`src/rtl/secuenciador_pkg.sv`:
```
// Shared types and helpers for the multi-byte add/subtract sequencer.
package secuenciador_pkg;

  typedef enum logic [1:0] {
    REPOSO  = 2'd0,
    SUMANDO = 2'd1,
    FIN     = 2'd2
  } estado_t;

  localparam int ANCHO_BYTE = 8;

  // Width of the byte index register; at least one bit even for tiny widths.
  function automatic int ancho_indice(input int num_bytes);
    return (num_bytes > 1) ? $clog2(num_bytes) : 1;
  endfunction

endpackage

```
`src/rtl/secuenciador_suma_multibyte.sv`:
```
// Multi-byte add/subtract sequencer driving an external 8-bit ripple adder.
// Operands are latched on an accepted start and fed to the adder one byte
// per cycle, LSB first, with the carry chained through a register.
// Optional feature macro: SECUENCIADOR_RESTA_EN enables subtraction
// (B inverted, carry-in of byte 0 = resta). Without it `resta` is ignored.
//
// Handshake: `inicio` is a single-cycle request sampled on the rising edge;
// it is taken in REPOSO, and also on the closing edge of FIN so operations
// can run back to back every NUM_BYTES+1 cycles. While SUMANDO it is
// dropped with no queueing. `listo` pulses for the single FIN cycle, during
// which resultado and the flags are valid; they then hold until the next
// accepted start.
module secuenciador_suma_multibyte
  import secuenciador_pkg::*;
#(
  parameter int NUM_BYTES = 4
) (
  input  logic                            reloj,
  input  logic                            reinicio,
  input  logic                            inicio,
  input  logic                            resta,
  input  logic [ANCHO_BYTE*NUM_BYTES-1:0] operando_a,
  input  logic [ANCHO_BYTE*NUM_BYTES-1:0] operando_b,
  output logic [ANCHO_BYTE-1:0]           byte_a_sumador,
  output logic [ANCHO_BYTE-1:0]           byte_b_sumador,
  output logic                            acarreo_al_sumador,
  input  logic [ANCHO_BYTE-1:0]           suma_del_sumador,
  input  logic                            acarreo_del_sumador,
  output logic [ANCHO_BYTE*NUM_BYTES-1:0] resultado,
  output logic                            acarreo_final,
  output logic                            desbordamiento,
  output logic                            cero,
  output logic                            ocupado,
  output logic                            listo,
  output logic [1:0]                      estado_depuracion
);

  localparam int W  = ANCHO_BYTE * NUM_BYTES;
  localparam int IW = ancho_indice(NUM_BYTES);
  localparam logic [IW-1:0] ULTIMO = IW'(NUM_BYTES - 1);

  estado_t                 estado_q, estado_d;
  logic [IW-1:0]           indice_q, indice_d;
  logic [W-1:0]            a_q, a_d;
  logic [W-1:0]            b_q, b_d;
  logic                    acarreo_q, acarreo_d;
  logic [W-1:0]            resultado_q, resultado_d;
  logic                    acarreo_final_q, acarreo_final_d;
  logic                    desbordamiento_q, desbordamiento_d;

  logic                    aceptar;
  logic [ANCHO_BYTE-1:0]   byte_a_sel;
  logic [ANCHO_BYTE-1:0]   byte_b_sel;
  logic [ANCHO_BYTE-1:0]   b_presentado;
  logic                    acarreo_inicial;

  // A start is taken whenever the sequencer is not mid-operation.
  assign aceptar = inicio && (estado_q != SUMANDO);

`ifdef SECUENCIADOR_RESTA_EN
  logic resta_q;

  // Operation mode, captured together with the operands.
  always_ff @(posedge reloj) begin
    if (reinicio) begin
      resta_q <= 1'b0;
    end else if (aceptar) begin
      resta_q <= resta;
    end
  end

  assign b_presentado    = byte_b_sel ^ {ANCHO_BYTE{resta_q}};
  assign acarreo_inicial = resta_q;
`else
  logic unused_resta;

  assign unused_resta    = resta;
  assign b_presentado    = byte_b_sel;
  assign acarreo_inicial = 1'b0;
`endif

  // Select the operand bytes addressed by the current index.
  always_comb begin
    byte_a_sel = '0;
    byte_b_sel = '0;
    for (int k = 0; k < NUM_BYTES; k++) begin
      if (indice_q == IW'(k)) begin
        byte_a_sel = a_q[k*ANCHO_BYTE +: ANCHO_BYTE];
        byte_b_sel = b_q[k*ANCHO_BYTE +: ANCHO_BYTE];
      end
    end
  end

  // Next-state and adder-side outputs of the byte sequencer.
  always_comb begin
    estado_d           = estado_q;
    indice_d           = indice_q;
    a_d                = a_q;
    b_d                = b_q;
    acarreo_d          = acarreo_q;
    resultado_d        = resultado_q;
    acarreo_final_d    = acarreo_final_q;
    desbordamiento_d   = desbordamiento_q;
    byte_a_sumador     = '0;
    byte_b_sumador     = '0;
    acarreo_al_sumador = 1'b0;

    case (estado_q)
      REPOSO, FIN: begin
        if (aceptar) begin
          estado_d    = SUMANDO;
          a_d         = operando_a;
          b_d         = operando_b;
          indice_d    = '0;
          acarreo_d   = 1'b0;
          resultado_d = '0;
        end else begin
          estado_d = REPOSO;
        end
      end
      SUMANDO: begin
        byte_a_sumador     = byte_a_sel;
        byte_b_sumador     = b_presentado;
        acarreo_al_sumador = (indice_q == '0) ? acarreo_inicial : acarreo_q;
        for (int k = 0; k < NUM_BYTES; k++) begin
          if (indice_q == IW'(k)) begin
            resultado_d[k*ANCHO_BYTE +: ANCHO_BYTE] = suma_del_sumador;
          end
        end
        acarreo_d = acarreo_del_sumador;
        indice_d  = indice_q + 1'b1;
        if (indice_q == ULTIMO) begin
          acarreo_final_d  = acarreo_del_sumador;
          // Signed overflow: same-sign operands giving a different-sign sum.
          desbordamiento_d = (byte_a_sel[ANCHO_BYTE-1] == b_presentado[ANCHO_BYTE-1]) &&
                             (suma_del_sumador[ANCHO_BYTE-1] != byte_a_sel[ANCHO_BYTE-1]);
          estado_d         = FIN;
        end
      end
      default: begin
        estado_d = REPOSO;
      end
    endcase
  end

  // State and datapath registers with synchronous reset.
  always_ff @(posedge reloj) begin
    if (reinicio) begin
      estado_q         <= REPOSO;
      indice_q         <= '0;
      a_q              <= '0;
      b_q              <= '0;
      acarreo_q        <= 1'b0;
      resultado_q      <= '0;
      acarreo_final_q  <= 1'b0;
      desbordamiento_q <= 1'b0;
    end else begin
      estado_q         <= estado_d;
      indice_q         <= indice_d;
      a_q              <= a_d;
      b_q              <= b_d;
      acarreo_q        <= acarreo_d;
      resultado_q      <= resultado_d;
      acarreo_final_q  <= acarreo_final_d;
      desbordamiento_q <= desbordamiento_d;
    end
  end

  assign resultado         = resultado_q;
  assign acarreo_final     = acarreo_final_q;
  assign desbordamiento    = desbordamiento_q;
  assign cero              = (resultado_q == '0);
  assign ocupado           = (estado_q != REPOSO);
  assign listo             = (estado_q == FIN);
  assign estado_depuracion = estado_q;

endmodule
```
`config.mk`:
```
export PLATFORM = ihp-sg13g2
export DESIGN_NAME = secuenciador_suma_multibyte
export DESIGN_NICKNAME = d
export VERILOG_FILES = /design/src/rtl/secuenciador_pkg.sv /design/src/rtl/secuenciador_suma_multibyte.sv
export SDC_FILE = /design/constraint.sdc
export NUM_CORES = 1
export LEC_CHECK = 0
export BUFFER_PORTS_ARGS = -buffer_cell sg13g2_buf_4
export CORE_MARGIN = 20
export CORE_UTILIZATION = 25
export CTS_BUF_LIST = sg13g2_buf_4
export DETAILED_ROUTE_END_ITERATION = 16
export SYNTH_ARGS = -nofsm -noshare
export SYNTH_HDL_FRONTEND = slang
export SYNTH_SLANG_ARGS = --single-unit
```
`constraint.sdc`:
```
create_clock -name reloj -period 0.85 [get_ports reloj]
set_input_delay 0.0425 -clock reloj [delete_from_list [all_inputs] [get_ports reloj]]
set_output_delay 0.0425 -clock reloj [all_outputs]
set_load 0.1 [all_outputs]
```
# [After elaboration in Yosys (flattened, before gate mapping)]
# Cells that the tools add are included.
[totals] register_bits=103 out_inout_bits=56 word_cells=65
[op_classes] n_addsub=1 eq_ne=13 muxes=25 n_reduce_logical=15
[ops] cell="$mux 8" n=14
[ops] cell="$pmux 32 s2" n=1
[ops] cell="$logic_not 32->1" n=1
[ops] cell="$mux 32" n=1
[ops] cell="$reduce_and 3->1" n=4
[ops] cell="$ne 2x2->1 const B" n=5
[ops] cell="$pmux 2 s2" n=2
[ops] cell="$eq 2x2->1 const B" n=3
[ops] cell="$reduce_and 2->1" n=3
[ops] cell="$eq 2x1->1 const B" n=2
[ops] cell="$logic_not 2->1" n=2
[ops] cell="$mux 1" n=4
[ops] cell="$mux 2" n=2
[ops] cell="$reduce_bool 2->1" n=2
[ops] cell="$add 2x1->2 const B" n=1
[ops] cell="$logic_and 1x1->1" n=2
[ops] cell="$ne 2x1->1 const B" n=1
[ops] cell="$pmux 1 s2" n=1
[ops] cell="$reduce_or 2->1" n=1
[ops] cell="$eq 1x1->1" n=1
[ops] cell="$ne 1x1->1" n=1

# [Longest topological paths before layout]
# Gate-level depths: netlist of run 1.
[logic_depth] depth_word=7 ltp_mapped=6 ltp_nobuf=4

# [Least setup slack after synthesis of run 1]
# OpenSTA, ideal clock, no wires.
[synth_path] path_kind="reg-to-output" start="reg resultado_q[8], in the netlist resultado[8]" end="out cero" arrival_time_ps=1373 slack_ps=-565 stages_incl_launch_ff=4 n_path_buf=0 path_cell_list="dfrbpq_1 > nor4_1 > nand4_1 > nor2_1"
[synth_via] elab_chain_len=1
[synth_lines] item="start: declaration" line="secuenciador_suma_multibyte.sv:47" rtl="logic [W-1:0] resultado_q, resultado_d;"
[synth_lines] item="start signal: assignment" line="secuenciador_suma_multibyte.sv:163" rtl="resultado_q <= resultado_d;"
[synth_lines] item="$logic_not 32->1" line="secuenciador_suma_multibyte.sv:172" rtl="assign cero = (resultado_q == '0);"
[synth_lines] item="end: declaration" line="secuenciador_suma_multibyte.sv:32" rtl="output logic cero,"
# No other way between the ends.

# [Worst setup path in the final report of run 1]
[layout_path] start="reg indice_q[0]" end="out byte_a_sumador[7]"
[layout_via] elab_chain_len=6 elab_cells_between_ends=9 classes_between="eq/ne: 3; mux: 5; reduce/logical: 1"
[layout_lines] item="start: declaration" line="secuenciador_suma_multibyte.sv:43" rtl="logic [IW-1:0] indice_q, indice_d;"
[layout_lines] item="start signal: assignment" line="secuenciador_suma_multibyte.sv:159" rtl="indice_q <= indice_d;"
[layout_lines] item="$logic_not 2->1" line="secuenciador_suma_multibyte.sv:87" rtl="if (indice_q == IW'(k)) begin"
[layout_lines] item="$mux 8 (3 in a row)" line="secuenciador_suma_multibyte.sv:87"
[layout_lines] item="$mux 8 (*)" line="secuenciador_suma_multibyte.sv:87"
[layout_lines] item="$mux 8 (*)" line="secuenciador_suma_multibyte.sv:108" rtl="case (estado_q)"
[layout_lines] item="end: declaration" line="secuenciador_suma_multibyte.sv:24" rtl="output logic [ANCHO_BYTE-1:0] byte_a_sumador,"
# Mark *: on every way between the ends. The rest lies on a longest branch, timed or not.

==> impl_metrics.py, run 1 <==
metrics = {
    "route": {
        "drt_iter0_markers": 172,
        "vias": 4860,
        "routedWlPerCell_um": 26.7,
        "wirelength_mm": 25.8,
        "firstDrtPassIters": 4,
        "route.detailed.drc": 0,
        "final_antenna_net_count": 0,
        "viasPerCell": 5.04,
    },
    "sta": {
        "tightest_slew_ps": 250,
        "max-slew-margin-rel_pct": 90.0,
        "finalSetupViolCount": 124,
        "fin_ws_ps": -335,
        "finalHoldViolCount": 0,
        "fin_tns_setup_ps": -18630,
        "worst_hold_slack_ps": 169,
        "min_period_over_period_pct": 139,
        "min_period_ps": 1180,
        "finClkSkew_ps": 13.2,
        "drv_fanout": 1,
        "rsz0062_at_grt": "yes",
        "slew_viol_final": 0,
        "fmax_mhz": 844,
    },
    "synthesis": {
        "synth.area.top_cells": "dfrbpq_1 55%, nand2_1 13%, a21oi_1 10%, mux4_1 6.6%, nand3_1 3.6%",
        "netlist_area_um2": 9200,
        "synth_common_cells": "163 x nand2_1, 103 x dfrbpq_1, 101 x a21oi_1, 37 x nand3_1, 18 x and2_1",
        "synth_cell_types": 23,
        "ys_ff_latch": 103,
        "syn_avg_cell_area_um2": 17.6,
        "synthCells": 523,
        "synth_top_area_share_pct": 54.8,
        "synth_seq_area_share_pct": 54.8,
        "yosysWarnings": 1,
        "synthFlopType": "dfrbpq_1",
        "synth_area_leader_cell": "dfrbpq_1",
        "synth.most_common_cell": "nand2_1",
    },
    "clock_tree": {
        "cts_max_path_buffers": 2,
        "cts_max_level": 4,
        "cts_root_buf": "buf_4",
        "cts.sinks": 103,
        "cts_inserted_buffers": 17,
        "cts_tree": "done",
        "clk_latency_ps": 310,
        "clk_pin_slew_ps": 60,
    },
    "placement": {
        "io_buffers": 131,
        "postPlaceCellArea_um2": 13200,
        "hpwl_mm": 18.6,
        "finalWeightedCongestion": 0.544,
        "dp_slack_ps": -159,
    },
    "critical_path": {
        "critPathSlowestCell": "mux4_1",
        "setup.worst_path.start_class": "flop",
        "arrival_ps": 1140,
        "worst_ep_required_time_ps": 810,
        "crit_top_cell": "buf_8",
        "crit_path_max_incr_delay_ps": 240,
        "worstPathMaxFanout": 3,
        "cp_cell_sequence": "buf_8, mux4_1, buf_1, and2_2, buf_8",
        "critPathKind": "flop to output pin",
        "cp-end-kind": "output pin",
    },
    "floorplanning": {
        "dieArea_um2": 53800,
        "std_cell_rows": 50,
        "die_h_um": 232,
        "num_tap_cells": 0,
        "start_util_pct": 25.4,
        "die_w_um": 232,
        "core_um2": 36200,
        "ios": 133,
    },
    "job": {
        "cap_viol_max_count": 0,
    },
    "global_route": {
        "grt_pass1_vias": 5313,
        "grt_pass1_wl_mm": 37.8,
        "grtUsagemetal4_pct": 0.186,
        "grt_antenna_before_repair": 0,
        "track_usage_pct": 6.21,
        "grt_use_metal2_pct": 15.6,
        "use_metal3_pct": 9.69,
        "gr-total-overflow": 0,
        "grt_max_degree": 17,
        "busiest_layer": "Metal2",
    },
    "pwr": {
        "cellPowerDensity_nw_per_um2": 657,
        "power_leakage_nw": 1370,
        "ir_drop_mv": 32.0,
    },
    "cells_and_area": {
        "syn_to_final_growth_pct": 88.8,
        "postLayoutCellArea_um2": 17400,
        "fin_util_pct": 48.0,
        "drive_gt1_share_pct": 52.6,
        "fillerInstances": 2025,
        "fin_nets": 1029,
        "diodes": 0,
    },
    "outcome": {
        "status": "complete, but fails checks",
        "violations": "fanout limit, setup timing",
    },
    "hold_path": {
        "hp-class": "input pin to flop",
    },
}
## metal layers
metal	share of wire [%]	routed length, µm
Metal5	0	0
Metal4	1.9	501
Metal3	42	10800
Metal2	56	14500
## registers in the layout, summed over array words and instances, names as in the netlist
register	flops
b_q	32
a_q	32
indice_q	2
desbordamiento	1
resultado	32
acarreo_q	1
estado_depuracion	2
acarreo_final	1
## cell type report
| type | count | area [µm²] | share of cell area [%] |
|---|---|---|---|
| Clock buffer | 17 | 247 | 1.42 |
| Clock inverter | 15 | 81.6 | 0.470 |
| Inverter | 4 | 36.3 | 0.209 |
| Multi-Input combinational cell | 369 | 4530 | 26.1 |
| Sequential cell | 103 | 5110 | 29.4 |
| Tie cell | 103 | 748 | 4.30 |
| Timing Repair Buffer | 354 | 6620 | 38.1 |
## where the power goes
part | total, mW | internal [mW] | switching (mW)
Sequential | 6.90 | 6.81 | 0.0949
Combinational | 2.57 | 1.46 | 1.11
Clock | 1.94 | 0.787 | 1.16
## cells by family after synthesis
group                  after synthesis  share of synthesized area [%]
other                                1                         0.0789
AND/OR/NAND/NOR                    247                           21.5
AO/OA/AOI/OAI                      106                           10.5
flip-flops                         103                           54.8
multiplexers                        16                           6.62
buffers and inverters               50                           6.47
## what timing repair did
action	in CTS	in global routing
endpoints found under the hold margin	99	0
setup buffers	22	17
endpoints found under the setup margin	123	145
hold buffers	74	0
pin swaps	66	55
resized for setup	165	146
## critical path: cells and delay by family (launching register included)
kind	cells	cell delay [ps]
AND/OR/NAND/NOR	1	100
buffers and inverters	3	280
multiplexers	1	240
flip-flops	1	220
## layout by cell type (no fill, tap or decap), types with 36 or more instances in the layout
| cell type | instances |
|---|---|
| a21oi_2 | 76 |
| buf_1 | 58 |
| nand2_1 | 44 |
| nand3_1 | 37 |
| buf_16 | 38 |
| dfrbpq_1 | 67 |
| tiehi | 103 |
| buf_8 | 74 |
| buf_4 | 113 |
| dfrbpq_2 | 36 |
| nand2_2 | 119 |
| dlygate4sd3_1 | 74 |
## per-stage QoR
stage,power [mW],std cells
floorplan,8.13,625
global placement,8.66,831
detailed placement,8.67,831
CTS,11.2,958
global route,11.8,965
finish,11.4,965
## path summary, 6_finish.rpt
check                   start           endpoint  slack, ps  cells after the start
setup / recovery  indice_q[0]  byte_a_sumador[7]       -330                      5
hold / removal         inicio      resultado[31]        170                      6
setup reg to reg  indice_q[1]      resultado[27]       -200                      8
hold reg to reg       a_q[11]            a_q[11]        300                      2
Note: power is estimated with default switching activity, not from simulation.
==> run 2: changes to the inputs <==
TNS_END_PERCENT = 5   (was unset)
==> run 2 against run 1 <==
Effect of this change:
- the flow still finishes with violations (fanout limit, setup timing)
- total power decreased by 5.4%
- combinational power down 22%
- largest power group unchanged
- final cell count down 3.8%
- non-clock buffer count decreased by 36
- largest cell class unchanged
- routed wire length is 7.2% lower
- critical path depth unchanged
==> impl_metrics.py, run 2 (synthesis gave the netlist of run 1 again) <==
metrics = {
    "cells_and_area": {
        "fin_nets": 993,
        "diodes": 0,
        "layout.cells.most_common": "nand2_1",
        "postLayoutCellArea_um2": 15200,
        "layout.cells.non_filler": 928,
        "final_cell_mix": "148 x nand2_1, 114 x buf_4, 103 x tiehi",
        "drive_gt1_share_pct": 33.2,
        "syn_to_final_growth_pct": 65.1,
        "fillerInstances": 2168,
    },
    "route": {
        "route.detailed.drc": 0,
        "final_antenna_net_count": 0,
        "firstDrtPassIters": 4,
        "vias": 4647,
        "wirelength_mm": 23.9,
        "routedWlPerCell_um": 25.8,
        "viasPerCell": 5.01,
        "drt_iter0_markers": 138,
    },
    "critical_path": {
        "setup.worst_path.start_class": "flop",
        "reg2regPathDepth": 5,
        "worstPathMaxFanout": 7,
        "critPathSlowestCell": "mux4_1",
        "cp-end-kind": "output pin",
        "crit_top_cell": "buf_16",
        "crit_path_max_incr_delay_ps": 230,
        "cp_cell_sequence": "buf_16, buf_16, mux4_1, and2_2, buf_16",
        "arrival_ps": 1140,
        "worst_ep_required_time_ps": 810,
        "critPathKind": "flop to output pin",
    },
    "clock_tree": {
        "cts_root_buf": "buf_4",
        "clk_latency_ps": 310,
        "cts_max_path_buffers": 2,
        "clk_pin_slew_ps": 50,
        "cts_inserted_buffers": 17,
        "cts.sinks": 103,
        "cts_max_level": 4,
        "cts_tree": "done",
    },
    "floorplanning": {
        "die_h_um": 232,
        "start_util_pct": 25.4,
        "std_cell_rows": 50,
        "ios": 133,
        "die_w_um": 232,
        "dieArea_um2": 53800,
        "num_tap_cells": 0,
        "core_um2": 36200,
    },
    "sta": {
        "finalHoldViolCount": 0,
        "finalSetupViolCount": 55,
        "worst_hold_slack_ps": 90.8,
        "tightest_slew_ps": 319,
        "slew_viol_final": 0,
        "drv_fanout": 1,
        "fin_tns_setup_ps": -9120,
        "rsz0062_at_grt": "yes",
        "fin_ws_ps": -329,
        "min_period_over_period_pct": 139,
        "finClkSkew_ps": 11.3,
        "max-slew-margin-rel_pct": 87.3,
        "min_period_ps": 1180,
        "fmax_mhz": 848,
    },
    "outcome": {
        "status": "complete, but fails checks",
        "violations": "fanout limit, setup timing",
    },
    "job": {
        "cap_viol_max_count": 0,
    },
    "global_route": {
        "grt_max_degree": 17,
        "grt_pass1_vias": 5124,
        "track_usage_pct": 5.98,
        "gr-total-overflow": 0,
        "grt_pass1_wl_mm": 36.5,
        "grt_antenna_before_repair": 0,
    },
    "pwr": {
        "finalPower_mw": 10.8,
        "power_leakage_nw": 1450,
        "ir_drop_mv": 13.2,
        "cellPowerDensity_nw_per_um2": 711,
    },
    "placement": {
        "finalWeightedCongestion": 0.550,
        "postPlaceCellArea_um2": 12700,
        "hpwl_mm": 18.5,
        "io_buffers": 131,
        "dp.cells": 818,
    },
    "hold_path": {
        "hp-class": "input pin to flop",
        "hold_depth": 5,
    },
}
[run 2: worst paths after layout]
path / from / to / slack (ps)
setup / recovery: indice_q[0] / byte_b_sumador[3] / -330
hold reg to reg: b_q[0] / b_q[0] / 300
hold / removal: inicio / estado_depuracion[0] / 90
setup reg to reg: estado_depuracion[0] / resultado[4] / -190
[run 2: what timing repair did]
item	4_1_cts	5_1_grt
endpoints found under the hold margin	99	0
hold buffers	74	0
setup endpoints to repair	85	139
pin swaps	33	65
gates resized for setup	47	69
setup buffers	4	1
[run 2: worst max-delay path: cells and delay by family, from the launching register on]
kind          cells  cell delay [ps]
buf+inv           3              260
flops             1              220
mux               1              230
simple gates      1              120
[run 2: metrics by stage]
step | setup slack (ps) | util [%]
floorplan | -207 | -
global placement | -167 | 35.1
detailed placement | -201 | 35.1
CTS | -362 | 40.7
global route | -449 | 42.0
finish | -329 | 42.0
[run 2: metal layers]
| layer | vias to the layer above | wire [µm] | GRT usage [%] |
|---|---|---|---|
| Metal5 | - | 0 | 0 |
| Metal4 | 0 | 180 | 0.0728 |
| Metal3 | 27 | 10300 | 9.45 |
| Metal2 | 2054 | 13400 | 15.0 |
| Metal1 | 2566 | - | - |
[run 2: cell type report]
| class | count | area (µm²) | share of cell area (%) |
|---|---|---|---|
| Timing Repair Buffer | 318 | 5220 | 34.3 |
| Sequential cell | 103 | 5110 | 33.6 |
| Multi-Input combinational cell | 369 | 3760 | 24.7 |
| Tie cell | 103 | 748 | 4.92 |
| Clock buffer | 17 | 247 | 1.62 |
| Clock inverter | 14 | 76.2 | 0.502 |
| Inverter | 4 | 34.5 | 0.227 |
[run 2: report_power, final]
| part | switching [mW] | internal [mW] |
|---|---|---|
| sequential | 0.0803 | 6.81 |
| clock | 1.13 | 0.783 |
| combinational | 0.937 | 1.06 |
| total | 2.15 | 8.66 |
==> run 3: changes to the inputs <==
MAX_ROUTING_LAYER = Metal4   (was unset)
==> run 3 against run 2 <==
Effect of this change:
- the flow still finishes with violations (fanout limit, setup timing)
- total power hardly changed
- critical endpoint unchanged
- maximum frequency is 0.75% lower
- die area stayed put
- first-iteration DRC count is 10% lower
- register-to-register slack worse by 30 ps
- critical path type unchanged
- global-route usage is 2.3 points higher
- utilization hardly changed
- final area hardly changed
- highest routed layer unchanged
==> impl_metrics.py, run 3 (synthesis gave the netlist of run 1 again) <==
metrics = {
    "outcome": {
        "status": "complete, but fails checks",
        "violations": "fanout limit, setup timing",
    },
    "critical_path": {
        "worstPathMaxFanout": 7,
        "path_depth": 5,
        "r2r_end": "resultado[6]",
        "reg2regPathDepth": 5,
        "critPathTopFamily": "buffers and inverters",
        "r2r_slack_ps": -220,
        "cp_num_buf_inv": 3,
        "crit_top_cell": "buf_16",
        "cp-end-kind": "output pin",
        "cp_cell_sequence": "buf_16, buf_16, mux4_1, and2_2, buf_16",
        "critPathSlowestCell": "mux4_1",
        "crit_path_max_incr_delay_ps": 240,
        "worst_ep_required_time_ps": 810,
        "critPathKind": "flop to output pin",
        "arrival_ps": 1150,
        "setup.worst_path.start_class": "flop",
        "reg2reg_from": "estado_depuracion[0]",
    },
    "placement": {
        "finalWeightedCongestion": 0.686,
        "io_buffers": 131,
        "hpwl_mm": 18.5,
        "postPlaceCellArea_um2": 12700,
    },
    "hold_path": {
        "hold_depth": 5,
        "hold_path.startpoint": "inicio",
        "hp-class": "input pin to flop",
        "hold_end": "estado_depuracion[0]",
    },
    "pwr": {
        "power.internal_mw": 8.65,
        "power_leakage_nw": 1450,
        "comb_power_share_pct": 18.5,
        "seq_power_share_pct": 63.8,
        "cellPowerDensity_nw_per_um2": 711,
        "p_switching_mw": 2.15,
        "clockPowerShare_pct": 17.7,
        "ir_drop_mv": 13.2,
        "switching_share_pct": 19.9,
    },
    "global_route": {
        "track_usage_pct": 8.29,
        "grt_pass1_wl_mm": 36.7,
        "grt_antenna_before_repair": 0,
        "grt_pass1_vias": 5148,
        "grt_max_degree": 17,
        "gr-total-overflow": 0,
    },
    "cells_and_area": {
        "drive_gt1_share_pct": 33.4,
        "syn_to_final_growth_pct": 65.0,
        "fin_nets": 993,
        "fin_util_pct": 42.0,
        "final_cell_mix": "146 x nand2_1, 115 x buf_4, 103 x tiehi",
        "postLayoutCellArea_um2": 15200,
        "diodes": 0,
        "layout.cells.most_common": "nand2_1",
    },
    "clock_tree": {
        "clk_latency_ps": 310,
        "cts_inserted_buffers": 17,
        "cts_tree": "done",
        "cts_max_level": 4,
        "cts_root_buf": "buf_4",
        "cts.sinks": 103,
        "clk_pin_slew_ps": 50,
        "cts_max_path_buffers": 2,
    },
    "sta": {
        "finalSetupViolCount": 55,
        "fin_ws_ps": -338,
        "slew_viol_final": 0,
        "finalHoldViolCount": 0,
        "finClkSkew_ps": 13.0,
        "fmax_mhz": 842,
        "min_period_over_period_pct": 140,
        "drv_fanout": 1,
        "min_period_ps": 1190,
        "max-slew-margin-rel_pct": 86.5,
        "tightest_slew_ps": 338,
        "worst_hold_slack_ps": 91.5,
        "rsz0062_at_grt": "yes",
    },
    "route": {
        "vias": 4645,
        "drt_iter0_markers": 124,
        "viasPerCell": 5.01,
        "firstDrtPassIters": 4,
        "routedWlPerCell_um": 25.7,
        "route.detailed.drc": 0,
        "final_antenna_net_count": 0,
        "wirelength_mm": 23.9,
    },
    "floorplanning": {
        "num_tap_cells": 0,
        "ios": 133,
        "die_w_um": 232,
        "dieArea_um2": 53800,
        "die_h_um": 232,
        "start_util_pct": 25.4,
        "std_cell_rows": 50,
        "core_um2": 36200,
    },
    "job": {
        "cap_viol_max_count": 0,
    },
}
[run 3: cell types whose count changed in the layout (fill, tap and decap cells not counted)]
| cell | change |
|---|---|
| buf_4 | +1 |
| buf_8 | -1 |
| nand2_1 | -2 |
| nand2_2 | +2 |
[run 3: worst reg2reg max path, stage delays in order (launching register included)]
cell and delay (ps):
dfrbpq_2 210, nor2b_2 140, buf_2 110, nand3_1 300, nand3_1 120, a21oi_1 80
[run 3: power by group through the flow]
stage	Sequential [mW]	Clock, mW	Combinational, mW
2_1_floorplan	7.10	0	0.816
3_3_place_gp	6.98	0	1.57
3_5_place_dp	6.99	0	1.57
4_1_cts	6.88	2.01	1.89
5_1_grt	6.89	2.17	2.13
6_report	6.89	1.92	2.00
[run 3: repair_timing]
item | 4_1_cts | 5_1_grt
gates resized for setup | 47 | 70
endpoints found under the setup margin | 85 | 139
hold buffers | 74 | 0
setup buffers | 4 | 1
pin swaps | 33 | 66
hold endpoints to repair | 99 | 0
[run 3: metrics by stage]
stage / power (mW) / worst slack [ps] / std cells / TNS, ps
final: 10.8 / -338 / 928 / -9220
after global routing: 11.2 / -449 / 928 / -14650
after CTS: 10.8 / -362 / 927 / -9070
after detailed placement: 8.56 / -201 / 818 / -4710
after global placement: 8.55 / -167 / 818 / -3940
after floorplan: 7.92 / -207 / 625 / -16750
[run 3: per-layer routing]
layer | vias to the layer above | GRT usage, % | part of all wire, % | routed length, µm
Metal1 | 2563 | - | - | -
Metal2 | 2055 | 15.0 | 56 | 13400
Metal3 | 27 | 9.43 | 43 | 10300
Metal4 | 0 | 0.0728 | 0.90 | 215
Metal5 | - | - | 0 | 0
[run 3: final cells by class]
| cell class | count | area [µm²] |
|---|---|---|
| repair buffers | 318 | 5210 |
| clock buffers | 17 | 247 |
| clock inverters | 14 | 76.2 |
| fillers | 2167 | 21000 |
| tie cells | 103 | 748 |
| multi-input cells | 369 | 3760 |
| flip-flops and latches | 103 | 5110 |
| inverters | 4 | 34.5 |
[run 3: worst max-delay path by stage]
stage / end / from
after floorplan: byte_a_sumador[0] / estado_depuracion[0]
after global placement: resultado[7] / estado_depuracion[0]
after detailed placement: resultado[4] / estado_depuracion[0]
after CTS: byte_a_sumador[7] / indice_q[0]
after global routing: byte_b_sumador[3] / indice_q[0]
final: byte_b_sumador[3] / indice_q[0]
